$ cat config.mk
export PLATFORM = asap7
export DESIGN_NAME = relu_lane_arbiter
export DESIGN_NICKNAME = d
export VERILOG_FILES = /design/src/rtl/relu_lane_arbiter.sv
export SDC_FILE = /design/constraint.sdc
export NUM_CORES = 1
export LEC_CHECK = 0
export ABC_AREA = 1
export BUFFER_PORTS_ARGS = -buffer_cell BUFx4_ASAP7_75t_R
export CAP_MARGIN = 0
export CORE_MARGIN = 1.5
export CORE_UTILIZATION = 56
export CORNER = BC
export CTS_CLUSTER_DIAMETER = 5
export DETAILED_ROUTE_END_ITERATION = 8
export HOLD_SLACK_MARGIN = 3.0
export PLACE_DENSITY = 0.8
export REMOVE_ABC_BUFFERS = 1
export SLEW_MARGIN = 15
export SYNTH_ARGS = -nofsm -noshare
export SYNTH_HDL_FRONTEND = slang
export SYNTH_SLANG_ARGS = --single-unit
$ cat constraint.sdc
# times in ps, capacitances in fF
create_clock -name clk -period 330 [get_ports clk]
set_clock_uncertainty 10 [all_clocks]
set_input_delay 0 -clock clk [delete_from_list [all_inputs] [get_ports clk]]
set_output_delay 0 -clock clk [all_outputs]
set_load 0.5 [all_outputs]
$ cat src/rtl/relu_lane_arbiter.sv
// relu_lane_arbiter: per-lane FIFOs share one ReLU unit through a
// round-robin grant and a registered output, sequenced per layer.
`ifndef CNN_XLEN
`define CNN_XLEN 16
`endif

package relu_pkg;
    typedef enum logic {INVALID = 1'b0, VALID = 1'b1} pe_state_e;

    typedef struct packed {
        logic [`CNN_XLEN-1:0] data;
        pe_state_e            PE_state;
    } PE_OUT_PACKET;
endpackage

module relu_lane_arbiter
    import relu_pkg::*;
#(
    parameter int NUM_PE     = 4,
    parameter int FIFO_DEPTH = 4,
    parameter int CNT_WID    = 16,
    parameter int DIV_WID    = `CNN_XLEN
) (
    input  logic                      clk,
    input  logic                      reset,
    input  PE_OUT_PACKET              pe_in_pk [NUM_PE],
    output logic [NUM_PE-1:0]         pe_ready,
    input  logic                      layer_start,
    input  logic [CNT_WID-1:0]        layer_cnt,
    input  logic                      pool_stall,
    output PE_OUT_PACKET              relu_in_pk,
    output logic [$clog2(NUM_PE)-1:0] relu_lane,
    output logic                      busy,
    output logic                      layer_done,
    output logic                      overflow_err
);

    localparam int LW = $clog2(NUM_PE);
    localparam int AW = $clog2(FIFO_DEPTH);
    localparam int CW = $clog2(FIFO_DEPTH + 1);
    localparam logic [CW-1:0] FULL = CW'(FIFO_DEPTH);
    localparam logic [LW-1:0] LAST = LW'(NUM_PE - 1);
    localparam logic [LW:0]   NPE  = (LW + 1)'(NUM_PE);

    typedef enum logic [1:0] {IDLE, RUN, DONE} state_e;

    state_e state, state_nxt;

    logic [DIV_WID-1:0] mem [NUM_PE][FIFO_DEPTH];
    logic [AW-1:0]      wr_ptr [NUM_PE];
    logic [AW-1:0]      rd_ptr [NUM_PE];
    logic [CW-1:0]      count [NUM_PE];

    logic [NUM_PE-1:0]  push;
    logic [NUM_PE-1:0]  pop;
    logic [NUM_PE-1:0]  nonempty;
    logic               drop;

    logic [CNT_WID-1:0] remaining;
    logic [LW-1:0]      rr_ptr;
    logic               eligible;
    logic               grant;
    logic [LW-1:0]      gsel;
    logic [LW:0]        scan;
    logic [DIV_WID-1:0] head;

    // Lane status: readiness from the registered count, push/drop decode
    always_comb begin
        pe_ready = '0;
        push     = '0;
        pop      = '0;
        nonempty = '0;
        drop     = 1'b0;
        for (int i = 0; i < NUM_PE; i++) begin
            pe_ready[i] = (count[i] < FULL);
            nonempty[i] = (count[i] != '0);
            push[i]     = (pe_in_pk[i].PE_state == VALID) && pe_ready[i];
            pop[i]      = grant && (gsel == LW'(i));
            if ((pe_in_pk[i].PE_state == VALID) && !pe_ready[i])
                drop = 1'b1;
        end
    end

    // Round-robin search from rr_ptr, first non-empty lane wins
    always_comb begin
        eligible = (state == RUN) && (remaining != '0) && !pool_stall;
        grant    = 1'b0;
        gsel     = '0;
        scan     = '0;
        for (int k = 0; k < NUM_PE; k++) begin
            scan = {1'b0, rr_ptr} + (LW + 1)'(k);
            if (scan >= NPE)
                scan = scan - NPE;
            if (eligible && !grant && nonempty[scan[LW-1:0]]) begin
                grant = 1'b1;
                gsel  = scan[LW-1:0];
            end
        end
    end

    assign head = mem[gsel][rd_ptr[gsel]];

    // Lane FIFO storage; empty slots are never read, so no reset needed
    always_ff @(posedge clk) begin
        for (int i = 0; i < NUM_PE; i++) begin
            if (push[i])
                mem[i][wr_ptr[i]] <= pe_in_pk[i].data;
        end
    end

    // Lane FIFO pointers and occupancy
    always_ff @(posedge clk or posedge reset) begin
        if (reset) begin
            for (int i = 0; i < NUM_PE; i++) begin
                wr_ptr[i] <= '0;
                rd_ptr[i] <= '0;
                count[i]  <= '0;
            end
        end else begin
            for (int i = 0; i < NUM_PE; i++) begin
                if (push[i])
                    wr_ptr[i] <= wr_ptr[i] + 1'b1;
                if (pop[i])
                    rd_ptr[i] <= rd_ptr[i] + 1'b1;
                if (push[i] && !pop[i])
                    count[i] <= count[i] + 1'b1;
                else if (pop[i] && !push[i])
                    count[i] <= count[i] - 1'b1;
            end
        end
    end

    // Layer state register
    always_ff @(posedge clk or posedge reset) begin
        if (reset)
            state <= IDLE;
        else
            state <= state_nxt;
    end

    // Layer sequencing: start in IDLE only, finish on the last issue
    always_comb begin
        state_nxt = state;
        unique case (state)
            IDLE: begin
                if (layer_start)
                    state_nxt = (layer_cnt == '0) ? DONE : RUN;
            end
            RUN: begin
                if (grant && (remaining == CNT_WID'(1)))
                    state_nxt = DONE;
            end
            DONE:    state_nxt = IDLE;
            default: state_nxt = IDLE;
        endcase
    end

    assign busy       = (state != IDLE);
    assign layer_done = (state == DONE);

    // Packet budget and round-robin pointer
    always_ff @(posedge clk or posedge reset) begin
        if (reset) begin
            remaining <= '0;
            rr_ptr    <= '0;
        end else begin
            if ((state == IDLE) && layer_start)
                remaining <= layer_cnt;
            else if (grant)
                remaining <= remaining - 1'b1;
            if (grant)
                rr_ptr <= (gsel == LAST) ? '0 : gsel + 1'b1;
        end
    end

    // Registered ReLU feed; a stall yields a bubble, never a replay
    always_ff @(posedge clk or posedge reset) begin
        if (reset) begin
            relu_in_pk.data     <= '0;
            relu_in_pk.PE_state <= INVALID;
            relu_lane           <= '0;
        end else if (grant) begin
            relu_in_pk.data     <= head;
            relu_in_pk.PE_state <= VALID;
            relu_lane           <= gsel;
        end else begin
            relu_in_pk.data     <= '0;
            relu_in_pk.PE_state <= INVALID;
        end
    end

    // Sticky overflow flag, cleared only by reset
    always_ff @(posedge clk or posedge reset) begin
        if (reset)
            overflow_err <= 1'b0;
        else if (drop)
            overflow_err <= 1'b1;
    end

endmodule

$ cat asap7_excerpts/config.mk
# Some lines of asap7/config.mk
# The design's config.mk overrides what is set with ?=.
export DONT_USE_CELLS          = *x1p*_ASAP7* *xp*_ASAP7*
export DONT_USE_CELLS          += SDF* ICG*
export IO_PLACER_H             ?= M4
export IO_PLACER_V             ?= M5
export PLACE_DENSITY ?= 0.60
export MIN_ROUTING_LAYER       ?= M2
export MIN_CLK_ROUTING_LAYER   ?= M4
export MAX_ROUTING_LAYER       ?= M7
$ cat asap7_excerpts/tech.lef
# Some lines of asap7/lef/asap7_tech_1x_201209.lef
LAYER M2
  TYPE ROUTING ;
  DIRECTION HORIZONTAL ;
  WIDTH 0.018 ;
  PITCH 0.045 0.036 ;
END M2
LAYER M3
  TYPE ROUTING ;
  DIRECTION VERTICAL ;
  PITCH 0.036 ;
  WIDTH 0.018 ;
END M3
LAYER M4
  TYPE ROUTING ;
  DIRECTION HORIZONTAL ;
  PITCH 0.048 ;
  WIDTH 0.024 ;
END M4
LAYER M5
  TYPE ROUTING ;
  DIRECTION VERTICAL ;
  PITCH 0.048 ;
  WIDTH 0.024 ;
END M5
LAYER M6
  TYPE ROUTING ;
  DIRECTION HORIZONTAL ;
  PITCH 0.064 ;
  WIDTH 0.032 ;
END M6
LAYER M7
  TYPE ROUTING ;
  DIRECTION VERTICAL ;
  PITCH 0.064 ;
  WIDTH 0.032 ;
  TYPE ROUTING ;
  DIRECTION VERTICAL ;
END M7
# Some lines of asap7/lef/asap7sc7p5t_28_R_1x_220121a.lef
SITE asap7sc7p5t
  CLASS CORE ;
  SIZE 0.054 BY 0.270 ;
END asap7sc7p5t
$ cat asap7_excerpts/setRC.tcl
# Some lines of asap7/setRC.tcl
# Resistance in kohm and capacitance in fF, per um of wire. Final timing uses extracted values instead.
set_layer_rc -layer M2 -resistance 4.62311E-02 -capacitance 1.84542E-01
set_layer_rc -layer M3 -resistance 3.63251E-02 -capacitance 1.53955E-01
set_layer_rc -layer M4 -resistance 2.03083E-02 -capacitance 1.89434E-01
set_layer_rc -layer M5 -resistance 1.93005E-02 -capacitance 1.71593E-01
set_layer_rc -layer M6 -resistance 1.18619E-02 -capacitance 1.76146E-01
set_layer_rc -layer M7 -resistance 1.25311E-02 -capacitance 1.47030E-01
set_wire_rc -signal -resistance 3.23151E-02 -capacitance 1.73323E-01
set_wire_rc -clock -resistance 5.13971E-02 -capacitance 1.44549E-01
$ cat asap7_excerpts/cells.lib
/* Parts of the Liberty data used for synthesis and timing (excerpt, values as in the source).
   Cells: for some kinds of gate, the type with the most instances after synthesis of run 1. Some
   cells of the worst setup path after synthesis of run 1 are included. Some of that path's arcs
   have their delay table, with only the index points near the path's slews and loads. Of an arc's
   conditions, only those that set its delay on the path are kept. Further tables are examples, with
   their first few index points only. All files have the units and conditions of the first. Other
   cells, attributes and tables are omitted. */
/* asap7/lib/NLDM/asap7sc7p5t_AO_RVT_FF_nldm_211120.lib.gz */
library (asap7sc7p5t_AO_RVT_FF_nldm_211120) {
  delay_model : table_lookup;
  capacitive_load_unit (1,ff);
  leakage_power_unit : "1pW";
  time_unit : "1ps";
  voltage_unit : "1V";
  input_threshold_pct_fall : 50;
  input_threshold_pct_rise : 50;
  nom_temperature : 0;
  nom_voltage : 0.77;
  output_threshold_pct_fall : 50;
  output_threshold_pct_rise : 50;
  slew_lower_threshold_pct_fall : 10;
  slew_lower_threshold_pct_rise : 10;
  slew_upper_threshold_pct_fall : 90;
  slew_upper_threshold_pct_rise : 90;
  operating_conditions (PVT_0P77V_0C) {
    process : 1;
    temperature : 0;
    voltage : 0.77;
  }
  lu_table_template (delay_template_7x7_x1) {
    variable_1 : input_net_transition;
    variable_2 : total_output_net_capacitance;
  }
  cell (AO21x1_ASAP7_75t_R) {
    area : 0.08748;
    leakage_power () {
      value : 82.0151;
    }
    pin (Y) {
      direction : output;
      function : "(A1 * A2) + (B)";
    }
    pin (A1) {
      direction : input;
      capacitance : 0.620008;
    }
    pin (A2) {
      direction : input;
      capacitance : 0.634173;
    }
    pin (B) {
      direction : input;
      capacitance : 0.634463;
    }
  }
  cell (AOI21x1_ASAP7_75t_R) {
    area : 0.11664;
    pin (Y) {
      direction : output;
      function : "(!A1 * !B) + (!A2 * !B)";
      timing () {
        related_pin : "B";
        timing_sense : negative_unate;
        timing_type : combinational;
        when : "(A1 * !A2)";
        cell_rise (delay_template_7x7_x1) {
          index_1 ("5, 10, 20, 40");
          index_2 ("0.72, 1.44, 2.88");
          values ( \
            "7.57425, 9.47029, 13.229", \
            "9.04459, 10.9626, 14.6989", \
            "11.4443, 13.8547, 17.8818", \
            "14.6526, 17.8209, 23.0963" \
          );
        }
      }
    }
    pin (A1) {
      direction : input;
      capacitance : 1.23979;
    }
    pin (A2) {
      direction : input;
      capacitance : 1.08977;
    }
    pin (B) {
      direction : input;
      capacitance : 1.24162;
    }
  }
}
/* asap7/lib/NLDM/asap7sc7p5t_INVBUF_RVT_FF_nldm_220122.lib.gz */
library (asap7sc7p5t_INVBUF_RVT_FF_nldm_211120) {
  cell (INVx1_ASAP7_75t_R) {
    area : 0.04374;
    leakage_power () {
      value : 32.6162;
    }
    pin (Y) {
      direction : output;
      function : "!A";
    }
    pin (A) {
      direction : input;
      capacitance : 0.683716;
    }
  }
}
/* asap7/lib/NLDM/asap7sc7p5t_SIMPLE_RVT_FF_nldm_211120.lib.gz */
library (asap7sc7p5t_SIMPLE_RVT_FF_nldm_250407) {
  lu_table_template (delay_template_7x7) {
    variable_1 : input_net_transition;
    variable_2 : total_output_net_capacitance;
  }
  power_lut_template (power_template_7x7) {
    variable_1 : input_transition_time;
    variable_2 : total_output_net_capacitance;
  }
  cell (FAx1_ASAP7_75t_R) {
    area : 0.20412;
    pin (CON) {
      direction : output;
      function : "(!A * !B) + (!A * !CI) + (!B * !CI)";
    }
    pin (SN) {
      direction : output;
      function : "(A * B * !CI) + (A * !B * CI) + (!A * B * CI) + (!A * !B * !CI)";
      timing () {
        related_pin : "CI";
        timing_sense : non_unate;
        timing_type : combinational;
        cell_fall (delay_template_7x7) {
          index_1 ("10, 20, 40");
          index_2 ("0.72, 1.44, 2.88");
          values ( \
            "27.638, 36.8233, 54.9027", \
            "30.5261, 39.8049, 57.9584", \
            "35.7476, 45.6047, 64.1416" \
          );
        }
      }
    }
    pin (A) {
      direction : input;
      capacitance : 2.04328;
    }
    pin (B) {
      direction : input;
      capacitance : 2.24198;
    }
    pin (CI) {
      direction : input;
      capacitance : 1.65129;
    }
  }
  cell (NAND2x1_ASAP7_75t_R) {
    area : 0.08748;
    pin (Y) {
      direction : output;
      function : "(!A) + (!B)";
      timing () {
        related_pin : "B";
        timing_sense : negative_unate;
        timing_type : combinational;
        cell_fall (delay_template_7x7) {
          index_1 ("10, 20");
          index_2 ("2.88, 5.76, 11.52");
          values ( \
            "11.0664, 16.9149, 28.5445", \
            "13.8238, 19.9753, 31.6101" \
          );
        }
      }
    }
    pin (A) {
      direction : input;
      capacitance : 1.07898;
    }
    pin (B) {
      direction : input;
      capacitance : 1.08055;
    }
  }
  cell (NOR2x1_ASAP7_75t_R) {
    area : 0.08748;
    cell_leakage_power : 45.8729;
    leakage_power () {
      value : 45.8729;
    }
    pin (Y) {
      direction : output;
      function : "(!A * !B)";
      timing () {
        related_pin : "A";
        timing_sense : negative_unate;
        timing_type : combinational;
        cell_rise (delay_template_7x7) {
          index_1 ("10, 20");
          index_2 ("0.72, 1.44, 2.88, 5.76");
          values ( \
            "8.09743, 10.0696, 13.8263, 21.2394", \
            "9.68593, 12.0373, 16.2116, 23.694" \
          );
        }
      }
      internal_power () {
        related_pin : "B";
        rise_power (power_template_7x7) {
          index_1 ("5, 10, 20");
          index_2 ("0.72, 1.44");
          values ( \
            "0.582777, 0.596245", \
            "0.567803, 0.578972", \
            "0.565157, 0.570824" \
          );
        }
      }
    }
    pin (A) {
      direction : input;
      capacitance : 1.08944;
    }
    pin (B) {
      direction : input;
      capacitance : 1.10419;
    }
  }
}
/* asap7/lib/NLDM/asap7sc7p5t_SEQ_RVT_FF_nldm_220123.lib */
library (asap7sc7p5t_SEQ_RVT_FF_nldm_220123) {
  power_lut_template (passive_power_template_7x1) {
    variable_1 : input_transition_time;
  }
  cell (DFFHQNx1_ASAP7_75t_R) {
    area : 0.2916;
    leakage_power () {
      value : 150.698;
    }
    pin (QN) {
      direction : output;
      function : "IQN";
    }
    pin (CLK) {
      direction : input;
      capacitance : 0.52201;
      internal_power () {
        when : "(!D * !QN)";
        fall_power (passive_power_template_7x1) {
          index_1 ("5, 10, 20");
          values ( \
            "0.729938, 0.724046, 0.718802" \
          );
        }
      }
    }
    pin (D) {
      direction : input;
      capacitance : 0.62135;
    }
    ff (IQN,IQNN) {
      clocked_on : "CLK";
      next_state : "!D";
    }
  }
}
The excerpt's cells in the synthesized netlist of run 1
- instances and area (library cell ; number ; area of all instances (um2)):
    INVx1 ; 377 ; 16.490
    NOR2x1 ; 354 ; 30.968
    AO21x1 ; 318 ; 27.819
    DFFHQNx1 ; 256 ; 74.650
    NAND2x1 ; 245 ; 21.433
    AOI21x1 ; 193 ; 22.512
    FAx1 ; 4 ; 0.816
    other types (34) ; 417 ; 62.563
    total ; 2164 ; 257.250

Cell delays on the worst setup path before layout of run 1
Ideal clock, no wire load.
- kind: register to register
- clock arrival at the launching flip-flop: 0.0 ps
- arcs (library cell ; arc ; edge in and out ; input slew (ps) ; fanout ; output load (fF) ; arc delay (ps)):
    DFFASRHQNx1 ; CLK->QN ; rise->fall ; 0.0 ; 1 ; 1.33 ; 38.3
    BUFx6f ; A->Y ; fall->fall ; 18.3 ; 8 ; 10.53 ; 19.8
    XOR2x2 ; B->Y ; fall->rise ; 12.6 ; 4 ; 4.51 ; 31.3
    INVx2 ; A->Y ; rise->fall ; 18.2 ; 3 ; 3.11 ; 9.8
    AOI21x1 ; B->Y ; fall->rise ; 11.9 ; 2 ; 2.72 ; 14.9
    NOR2x2 ; A->Y ; rise->fall ; 21.9 ; 4 ; 3.62 ; 14.4
    INVx1 ; A->Y ; fall->rise ; 16.4 ; 1 ; 1.08 ; 9.2
    OAI21x1 ; A2->Y ; rise->fall ; 11.1 ; 1 ; 1.09 ; 8.0
    AOI21x1 ; A2->Y ; fall->rise ; 15.5 ; 7 ; 7.70 ; 28.0
    AOI21x1 ; B->Y ; rise->fall ; 49.5 ; 2 ; 2.43 ; 17.3
    BUFx6f ; A->Y ; fall->fall ; 22.0 ; 10 ; 9.54 ; 20.3
    BUFx6f ; A->Y ; fall->fall ; 11.9 ; 10 ; 11.23 ; 18.2
    NOR2x1 ; A->Y ; fall->rise ; 13.0 ; 2 ; 1.76 ; 11.5
    NAND2x1 ; B->Y ; rise->fall ; 17.2 ; 4 ; 4.33 ; 16.1
    NAND2x1 ; B->Y ; fall->rise ; 23.9 ; 1 ; 1.65 ; 14.3
    FAx1 ; CI->SN ; rise->fall ; 17.0 ; 1 ; 1.05 ; 33.8
    NAND2x1 ; A->Y ; fall->rise ; 25.5 ; 1 ; 0.64 ; 13.2
    OA21x2 ; B->Y ; rise->rise ; 13.5 ; 1 ; 0.62 ; 16.3
- arrival: 334.8 ps
- required time: 305.3 ps
- path slack: -29.5 ps

==> key figures, run 1 <==
Worst setup path
  – Worst R2R Setup Slack: -11 ps
  – Critical path startpoint category: flop
  – Top cell by count, worst path: AOI21x1
  – CP peak stage delay: 52 ps
  – R2R depth: 15
  – Launching point of the worst reg2reg path: rr_ptr[0]$_DFFE_PP0P_
  – Worst Setup Path Type: flop to flop
  – Crit Path Max Fanout: 29
  – CP Capture Type: flop
  – Crit-path cells: XOR2x2 > INVx2 > AOI21x1 > NOR2x2 > AO31x2 > NAND2x2 > AOI21x1 > BUFx6f > BUFx12f > NAND2x2 > AOI21x1 > NOR2x1 > NAND2x2 > NAND2x1 > AOI21x1
  – Critical path data required time: 382 ps
  – Crit path DAT: 393 ps
  – Worst r2r dst: relu_in_pk[5]$_DFF_PP0_
  – Slowest-stage cell, CP: DFFASRHQNx1

STA
  – RSZ-0062 raised after global routing: yes
  – Max Slew Vio Count: 0
  – Worst-Margin Slew: 186 ps
  – Tcrit/Tclk final: 103%
  – Minimum clock period: 341 ps
  – Final worst setup slack: -11.2 ps
  – Slew HR: 42.0%
  – # setup viols final: 21
  – Fmax achieved: 2930 MHz
  – Final hold vios: 0

Synthesis
  – Post-synthesis cell area: 257 sq um
  – Compound-Gate Fraction of Synth Area: 25.7%
  – Post-synthesis simple-gate area fraction: 22.8%
  – Post-synthesis cell type count: 41
  – Yosys warns: 1
  – XOR/XNOR Fraction of Synth Area: 1.75%
  – Adder-cell share of the synthesized area: 0.317%
  – Syn_area_per_cell: 0.119 sq um
  – Ys async rst share: 21.0%
  – Largest family of logic cells by synthesized area: compound AO/OA/AOI/OAI gates
  – Synthesized flop and latch total: 324
  – Sequential fraction of the synthesis area: 39.0%
  – Synthesized instance count: 2,164
  – Synth Flop Type: DFFHQNx1

Final layout
  – Util after Layout: 76.3%
  – Layout cell share with drive strength beyond 1: 33.2%
  – Area delta synth->final: 33.6%
  – Area of the multi-input gates: 132 sq um
  – # fillers: 1,866
  – Storage cell area: 100 sq um
  – Nets@finish: 3,070
  – ANT cells: 0

CTS
  – CTS Sinks: 324
  – Clk slew on worst S/H paths: 10 ps
  – H-tree depth: 2
  – Clock buffer depth: 3
  – Clk root buf: BUFx8
  – CTS buffer count: 40
  – Clock insertion delay at the later pin of the skew report: 74 ps
  – CTS tree: built

Placement
  – Place WS: -4.82 ps
  – IO Port Bufs: 113
  – GPL Wtd Cong: 0.575
  – HPWL Detailed: 3880 um

Floorplanning
  – Core outline area: 450 sq um
  – Std-Cell Rows: 78
  – Die extent in y: 24.4 um
  – Starting density of the core: 57.1%
  – Die Wd: 24.4 um
  – IO Pins: 114
  – Die area: 597 sq um

Global routing
  – Global Route Usage Sum: 13.5%
  – Largest net degree at the start of global routing: 45
  – Total gr overflow: 0
  – Vias in the first global route: 20.5k
  – First-pass GRT wire length: 10,400 um

Drt
  – Post-DR wirelength/cell: 2.22 um
  – M3 Wirelength: 3570 um
  – Routed vias/inst: 6.91
  – Routed Antenna Nets: 0
  – Routed M2 length: 2180 um
  – First-pass DRT Iterations: 6
  – Initial drt markers: 324
  – Detailed Route WL: 7020 um
  – M4 wire length: 966 um
  – Post-route DRC: 0
  – Total number of vias: 21.9k

Flow run
  – Max Cap Viol: 0

Outcome
  – Outcome: finished, violations left
  – Failing checks: setup timing

Min path
  – WHS Path Cells: 7
  – Hold EP: state[0]$_DFFE_PP0P_
  – Hold wc startpoint: layer_cnt[0]
  – Hold Crit Class: primary input to flop

Pwr
  – Pleak: 200 nW
  – PwrDens: 37,600 mW/mm^2
  – Max VDD drop: 19.0 mV
cell type report:
type                            instances  share of cell area [%]
Multi-Input combinational cell       1335                    38.3
Tie cell                               68                   0.865
Timing Repair Buffer                  828                    20.2
Sequential cell                       324                    29.2
Clock inverter                         19                   0.929
Clock buffer                           55                    4.25
Inverter                              381                    4.90
Tap cell                              156                    1.32
sequential cells by signal, summed over array words and instances, names as in the netlist:
| register | count |
|---|---|
| wr_ptr | 8 |
| state | 2 |
| remaining | 16 |
| overflow_err | 1 |
| mem | 256 |
| relu_lane | 2 |
| relu_in_pk | 17 |
| rr_ptr | 2 |
| count | 12 |
| rd_ptr | 8 |
critical path, delay by kind of cell, from the launching register on:
kind,cells,cell delay (ps)
AND/OR/NAND/NOR,6,84
AO/OA/AOI/OAI,5,73
flip-flops,1,52
buffers and inverters,3,46
XOR/XNOR,1,36
report_power, final:
group,switching [mW],internal [mW]
Sequential,0.424,2.79
Clock,0.771,1.29
Combinational,4.36,3.30
what timing repair did:
item                       CTS  global route
setup endpoints to repair   22            29
pin swaps                    5            37
hold endpoints to repair   337            76
hold buffers               517            68
resized for setup            8            41
setup buffers                8            12
gates cloned                 2             1
cells in the mapped netlist, types with 4 or more instances:
cell type	instances	area share [%]
AND2x2	15	0.51
AND3x1	17	0.58
AO21x1	318	11
AO221x1	5	0.28
AOI21x1	193	8.8
BUFx2	90	2.6
BUFx3	19	0.65
BUFx4f	9	0.41
BUFx6f	4	0.23
DFFASRHQNx1	68	10
DFFHQNx1	256	29
FAx1	4	0.32
INVx1	377	6.4
NAND2x1	245	8.3
NAND2x2	4	0.23
NOR2x1	354	12
NOR3x1	4	0.25
OA21x2	10	0.40
OAI21x1	107	4.9
OR4x1	10	0.40
XNOR2x2	4	0.25
XOR2x2	23	1.4
stage by stage:
stage / instance area (sq um) / hold slack, ps / TNS (ps) / power, mW / instances
4_1_cts: 336 / -48.0 / 0 / 12.5 / 3089
3_3_place_gp: 279 / 11.3 / 0 / 9.85 / 2488
2_1_floorplan: 250 / -7.71 / -45444 / 8.54 / 2108
5_1_grt: 344 / 4.10 / -362 / 13.3 / 3166
3_5_place_dp: 279 / 11.7 / -43.6 / 9.94 / 2488
6_report: 344 / 6.21 / -138 / 12.9 / 3166
worst max path at each step:
stage | from | end | slack (ps) | cells after the start
after floorplan | rr_ptr[0]$_DFFE_PP0P_ | relu_in_pk[10]$_DFF_PP0_ | -1202 | 15
after global placement | rr_ptr[0]$_DFFE_PP0P_ | relu_in_pk[9]$_DFF_PP0_ | 1 | 15
after detailed placement | rr_ptr[0]$_DFFE_PP0P_ | relu_in_pk[5]$_DFF_PP0_ | -5 | 15
after CTS | rr_ptr[0]$_DFFE_PP0P_ | relu_in_pk[10]$_DFF_PP0_ | 1 | 16
after global routing | rr_ptr[0]$_DFFE_PP0P_ | count[10]$_DFFE_PP0P_ | -20 | 16
final | rr_ptr[0]$_DFFE_PP0P_ | relu_in_pk[5]$_DFF_PP0_ | -11 | 15
cells by family after synthesis:
family	Yosys count
AOI/OAI and AO/OA	643
adders and majority gates	4
DFF	324
and+or+nand+nor	660
other	1
xor gates and xnor gates	28
buffers and inverters	504
layer usage:
layer / part of all wire [%] / global-route usage, % / up-vias
M5: 4.3 / 3.42 / 0
M1: - / - / 8291
M6: 0 / 0 / 0
M7: 0 / 0 / -
M4: 14 / 2.64 / 251
M2: 31 / 30.2 / 11700
M3: 51 / 29.2 / 1687
cells in the final DEF (no fill, tap or decap), drive strengths merged, types with 2 or more instances in the layout:
master,synthesis,layout
OAI22,3,3
AO21,318,318
CKINVDC,0,5
XOR2,23,23
NOR2,356,356
OAI21,107,107
INV,381,395
XNOR2,5,5
TIEHI,1,68
DFFHQN,256,256
OR4,10,10
AND3,17,17
FA,4,4
AND5,2,2
OR3,2,2
BUF,123,883
AND4,3,3
AOI21,193,193
DFFASRHQN,68,68
AO32,2,2
AO221,5,5
NAND2,249,249
NOR3,4,4
AND2,15,15
OA21,10,10
No activity file was read; power rests on OpenSTA's default activity.
==> run 2, diff against run 1 <==
--- a/config.mk
+++ b/config.mk
@@ -9,12 +9,12 @@
 export BUFFER_PORTS_ARGS = -buffer_cell BUFx4_ASAP7_75t_R
 export CAP_MARGIN = 0
 export CORE_MARGIN = 1.5
-export CORE_UTILIZATION = 56
+export CORE_UTILIZATION = 62
 export CORNER = BC
 export CTS_CLUSTER_DIAMETER = 5
 export DETAILED_ROUTE_END_ITERATION = 8
 export HOLD_SLACK_MARGIN = 3.0
-export PLACE_DENSITY = 0.8
+export PLACE_DENSITY = 0.84
 export REMOVE_ABC_BUFFERS = 1
 export SLEW_MARGIN = 15
 export SYNTH_ARGS = -nofsm -noshare
==> constraint.sdc (replaced) <==
# times in ps, capacitances in fF
create_clock -name clk -period 375 [get_ports clk]
set_clock_uncertainty 10 [all_clocks]
set_input_delay 56.25 -clock clk [delete_from_list [all_inputs] [get_ports clk]]
set_output_delay 56.25 -clock clk [all_outputs]
set_load 0.5 [all_outputs]
==> key figures, run 2 (synthesis gave the netlist of run 1 again) <==
Outcome
  – Outcome: complete, no violations

Drt
  – Post-DR wirelength/cell: 2.21 um (-0.54%)
  – M4 wire length: 853 um (-12%)
  – Routed M2 length: 1970 um (-9.4%)
  – Post-route DRC: 0 (unchanged)
  – Routed Antenna Nets: 0 (unchanged)
  – First-pass DRT Iterations: 4 (-2)
  – M3 Wirelength: 2880 um (-20%)
  – Total number of vias: 19.0k (-13%)
  – Initial drt markers: 297 (-8.3%)
  – Detailed Route WL: 5860 um (-16%)
  – Routed vias/inst: 7.16 (+3.5%)

Floorplanning
  – Std-Cell Rows: 74 (-5.1%)
  – IO Pins: 114 (unchanged)
  – Starting density of the core: 63.4% (+6.3 points)
  – Die area: 546 sq um (-8.5%)
  – Die Wd: 23.4 um (-4.4%)
  – Core outline area: 406 sq um (-9.9%)
  – Die extent in y: 23.4 um (-4.4%)

Worst setup path
  – Crit path DAT: 423 ps (+30 ps)
  – CP Capture Type: flop
  – Top cell by count, worst path: NAND2x1
  – Crit path buffers/inverters: 5 (+2)
  – Critical path data required time: 427 ps (+45 ps)
  – Critical path startpoint category: flop
  – Delay-heaviest family, CP: simple AND/OR/NAND/NOR gates
  – Crit-path cells: NAND2x1 > NOR2x1 > NAND2x1 > OAI21x1 > INVx1 > NAND2x1 > OAI21x1 > INVx1 > AOI21x1 > BUFx6f > BUFx3 > BUFx6f > NAND2x1 > AOI21x1 > NOR2x1 > NAND2x1 > NAND2x1 > AOI21x1
  – Slowest-stage cell, CP: DFFASRHQNx1
  – Crit Path Max Fanout: 38 (+31%)
  – Worst Setup Path Type: flop to flop
  – CP peak stage delay: 55 ps (+3 ps)

CTS
  – CTS tree: built
  – CTS buffer count: 44 (+10%)
  – Clk root buf: BUFx4
  – Clk slew on worst S/H paths: 11 ps (about the same)
  – CTS Sinks: 324 (unchanged)
  – Clock buffer depth: 3 (unchanged)
  – Clock insertion delay at the later pin of the skew report: 78 ps (+4 ps)
  – H-tree depth: 2 (unchanged)

Final layout
  – Commonest non-fill, non-tap cell in the layout: INVx1
  – Layout cell share with drive strength beyond 1: 19.6% (-14 points)
  – Util after Layout: 73.3% (-3.1 points)
  – ANT cells: 0 (unchanged)
  – Non-Filler Instances: 2,658 (-16%)
  – Largest register FFs: 256 (unchanged)
  – Most frequent cells in the layout: 376 x INVx1, 353 x NOR2x1, 318 x AO21x1, 256 x DFFHQNx1, 223 x NAND2x1
  – Nets@finish: 2,572 (-16%)
  – Area delta synth->final: 15.5%

Pwr
  – Power share of the combinational group: 58.4% (-0.8 points)
  – Sequential Power Share: 28.6% (+3.8 points)
  – Switching Fraction: 44.7% (+1.7 points)
  – Power Internal: 5.46 mW (-26%)
  – Pleak: 166 nW (-17%)
  – NetSw: 4.41 mW (-21%)
  – Clock power share: 12.9% (-3.0 points)
  – PwrDens: 33,200 mW/mm^2 (-12%)
  – Max VDD drop: 21.5 mV (+13%)

STA
  – # setup viols final: 0 (-100%)
  – Tcrit/Tclk final: 99.1% (-4.3 points)
  – Minimum clock period: 372 ps (+30.5 ps)
  – Setup_tns: 0 ps (+138 ps)
  – Fmax achieved: 2690 MHz (-8.2%)
  – Max Slew Vio Count: 0 (unchanged)
  – Slew HR: 42.9% (+0.90 points)
  – Final worst setup slack: 3.26 ps (+14.5 ps)
  – Final hold vios: 0 (unchanged)
  – Worst-Margin Slew: 183 ps (-2.89 ps)

Global routing
  – Global Route Usage Sum: 12.9% (-0.63 points)
  – Total gr overflow: 0 (unchanged)
  – First-pass GRT wire length: 9020 um (-13%)
  – Vias in the first global route: 17.5k (-14%)
  – Largest net degree at the start of global routing: 59 (+31%)

Min path
  – Hold Crit Class: primary input to asynchronous set/reset pin

Placement
  – Cells after DPL: 2,420 (-2.7%)
  – IO Port Bufs: 113 (unchanged)
  – HPWL Detailed: 3700 um (-4.7%)
  – GPL Wtd Cong: 0.585 (+1.7%)
  – Place WS: 5.84 ps (+10.7 ps)

Flow run
  – Max Cap Viol: 0 (unchanged)
run 2: cell count changes in the layout (fill, tap and decap cells not counted), sizes merged:
cell     delta
BUF       -489
CKINVDC     -5
INV         -6
run 2: stage by stage:
step           hold slack [ps]  total power, mW  area (sq um)
2_1_floorplan             29.4             7.68           250
3_3_place_gp              31.4             8.29           272
3_5_place_dp              31.5             8.36           272
4_1_cts                   3.01             9.66           294
5_1_grt                   2.84             10.2           297
6_report                  5.69             9.87           297
run 2: layout make-up:
| class | count | area, sq um |
|---|---|---|
| multi-input cells | 1335 | 131 |
| fillers | 2010 | 108 |
| flip-flops and latches | 324 | 100 |
| repair buffers | 326 | 29.6 |
| inverters | 381 | 16.8 |
| clock buffers | 68 | 11.1 |
| well taps | 148 | 4.32 |
| tie cells | 68 | 2.97 |
| clock inverters | 8 | 0.612 |
run 2: final timing paths:
path                       cells after the start                      from                       end  slack, ps
setup / recovery                              18  remaining[8]$_DFFE_PP0P_   relu_in_pk[1]$_DFF_PP0_          3
min in group clk                               3              pe_in_pk[33]      mem[2][31]$_DFFE_PP_          7
setup reg to reg                              18  remaining[8]$_DFFE_PP0P_   relu_in_pk[1]$_DFF_PP0_          3
max in group asynchronous                      3                     reset      count[3]$_DFFE_PP0P_        268
hold / removal                                 2                     reset  remaining[6]$_DFFE_PP0P_          6
hold reg to reg                                1  remaining[5]$_DFFE_PP0P_  remaining[5]$_DFFE_PP0P_         32
run 2: worst reg2reg max path, stage delays in order, from the launching register on:
cell	delay (ps)
DFFASRHQNx1	55
NAND2x1	22
NOR2x1	14
NAND2x1	16
OAI21x1	16
INVx1	16
NAND2x1	9
OAI21x1	13
INVx1	9
AOI21x1	13
BUFx6f	19
BUFx3	22
BUFx6f	23
NAND2x1	43
AOI21x1	14
NOR2x1	14
NAND2x1	11
NAND2x1	9
AOI21x1	9
run 2: power by group through the flow:
| stage | clock network, mW | registers [mW] | logic (mW) |
|---|---|---|---|
| CTS | 1.27 | 2.83 | 5.55 |
| floorplan | 0 | 2.83 | 4.85 |
| global placement | 0 | 2.86 | 5.43 |
| global route | 1.32 | 2.85 | 6.00 |
| detailed placement | 0 | 2.86 | 5.50 |
| finish | 1.28 | 2.83 | 5.77 |
run 2: per-layer routing:
metal / vias up / part of all wire, % / GRT usage (%)
M7: - / 0 / 0
M2: 10200 / 34 / 30.5
M3: 1427 / 49 / 26.8
M5: 0 / 2.7 / 2.65
M6: 0 / 0 / 0
M1: 7292 / - / -
M4: 159 / 15 / 2.62
run 2: repair_timing:
action | in CTS | in global routing
gates resized for setup | 0 | 23
setup endpoints to repair | 0 | 21
hold buffers | 142 | 3
endpoints found under the hold margin | 142 | 4
setup buffers | 0 | 16
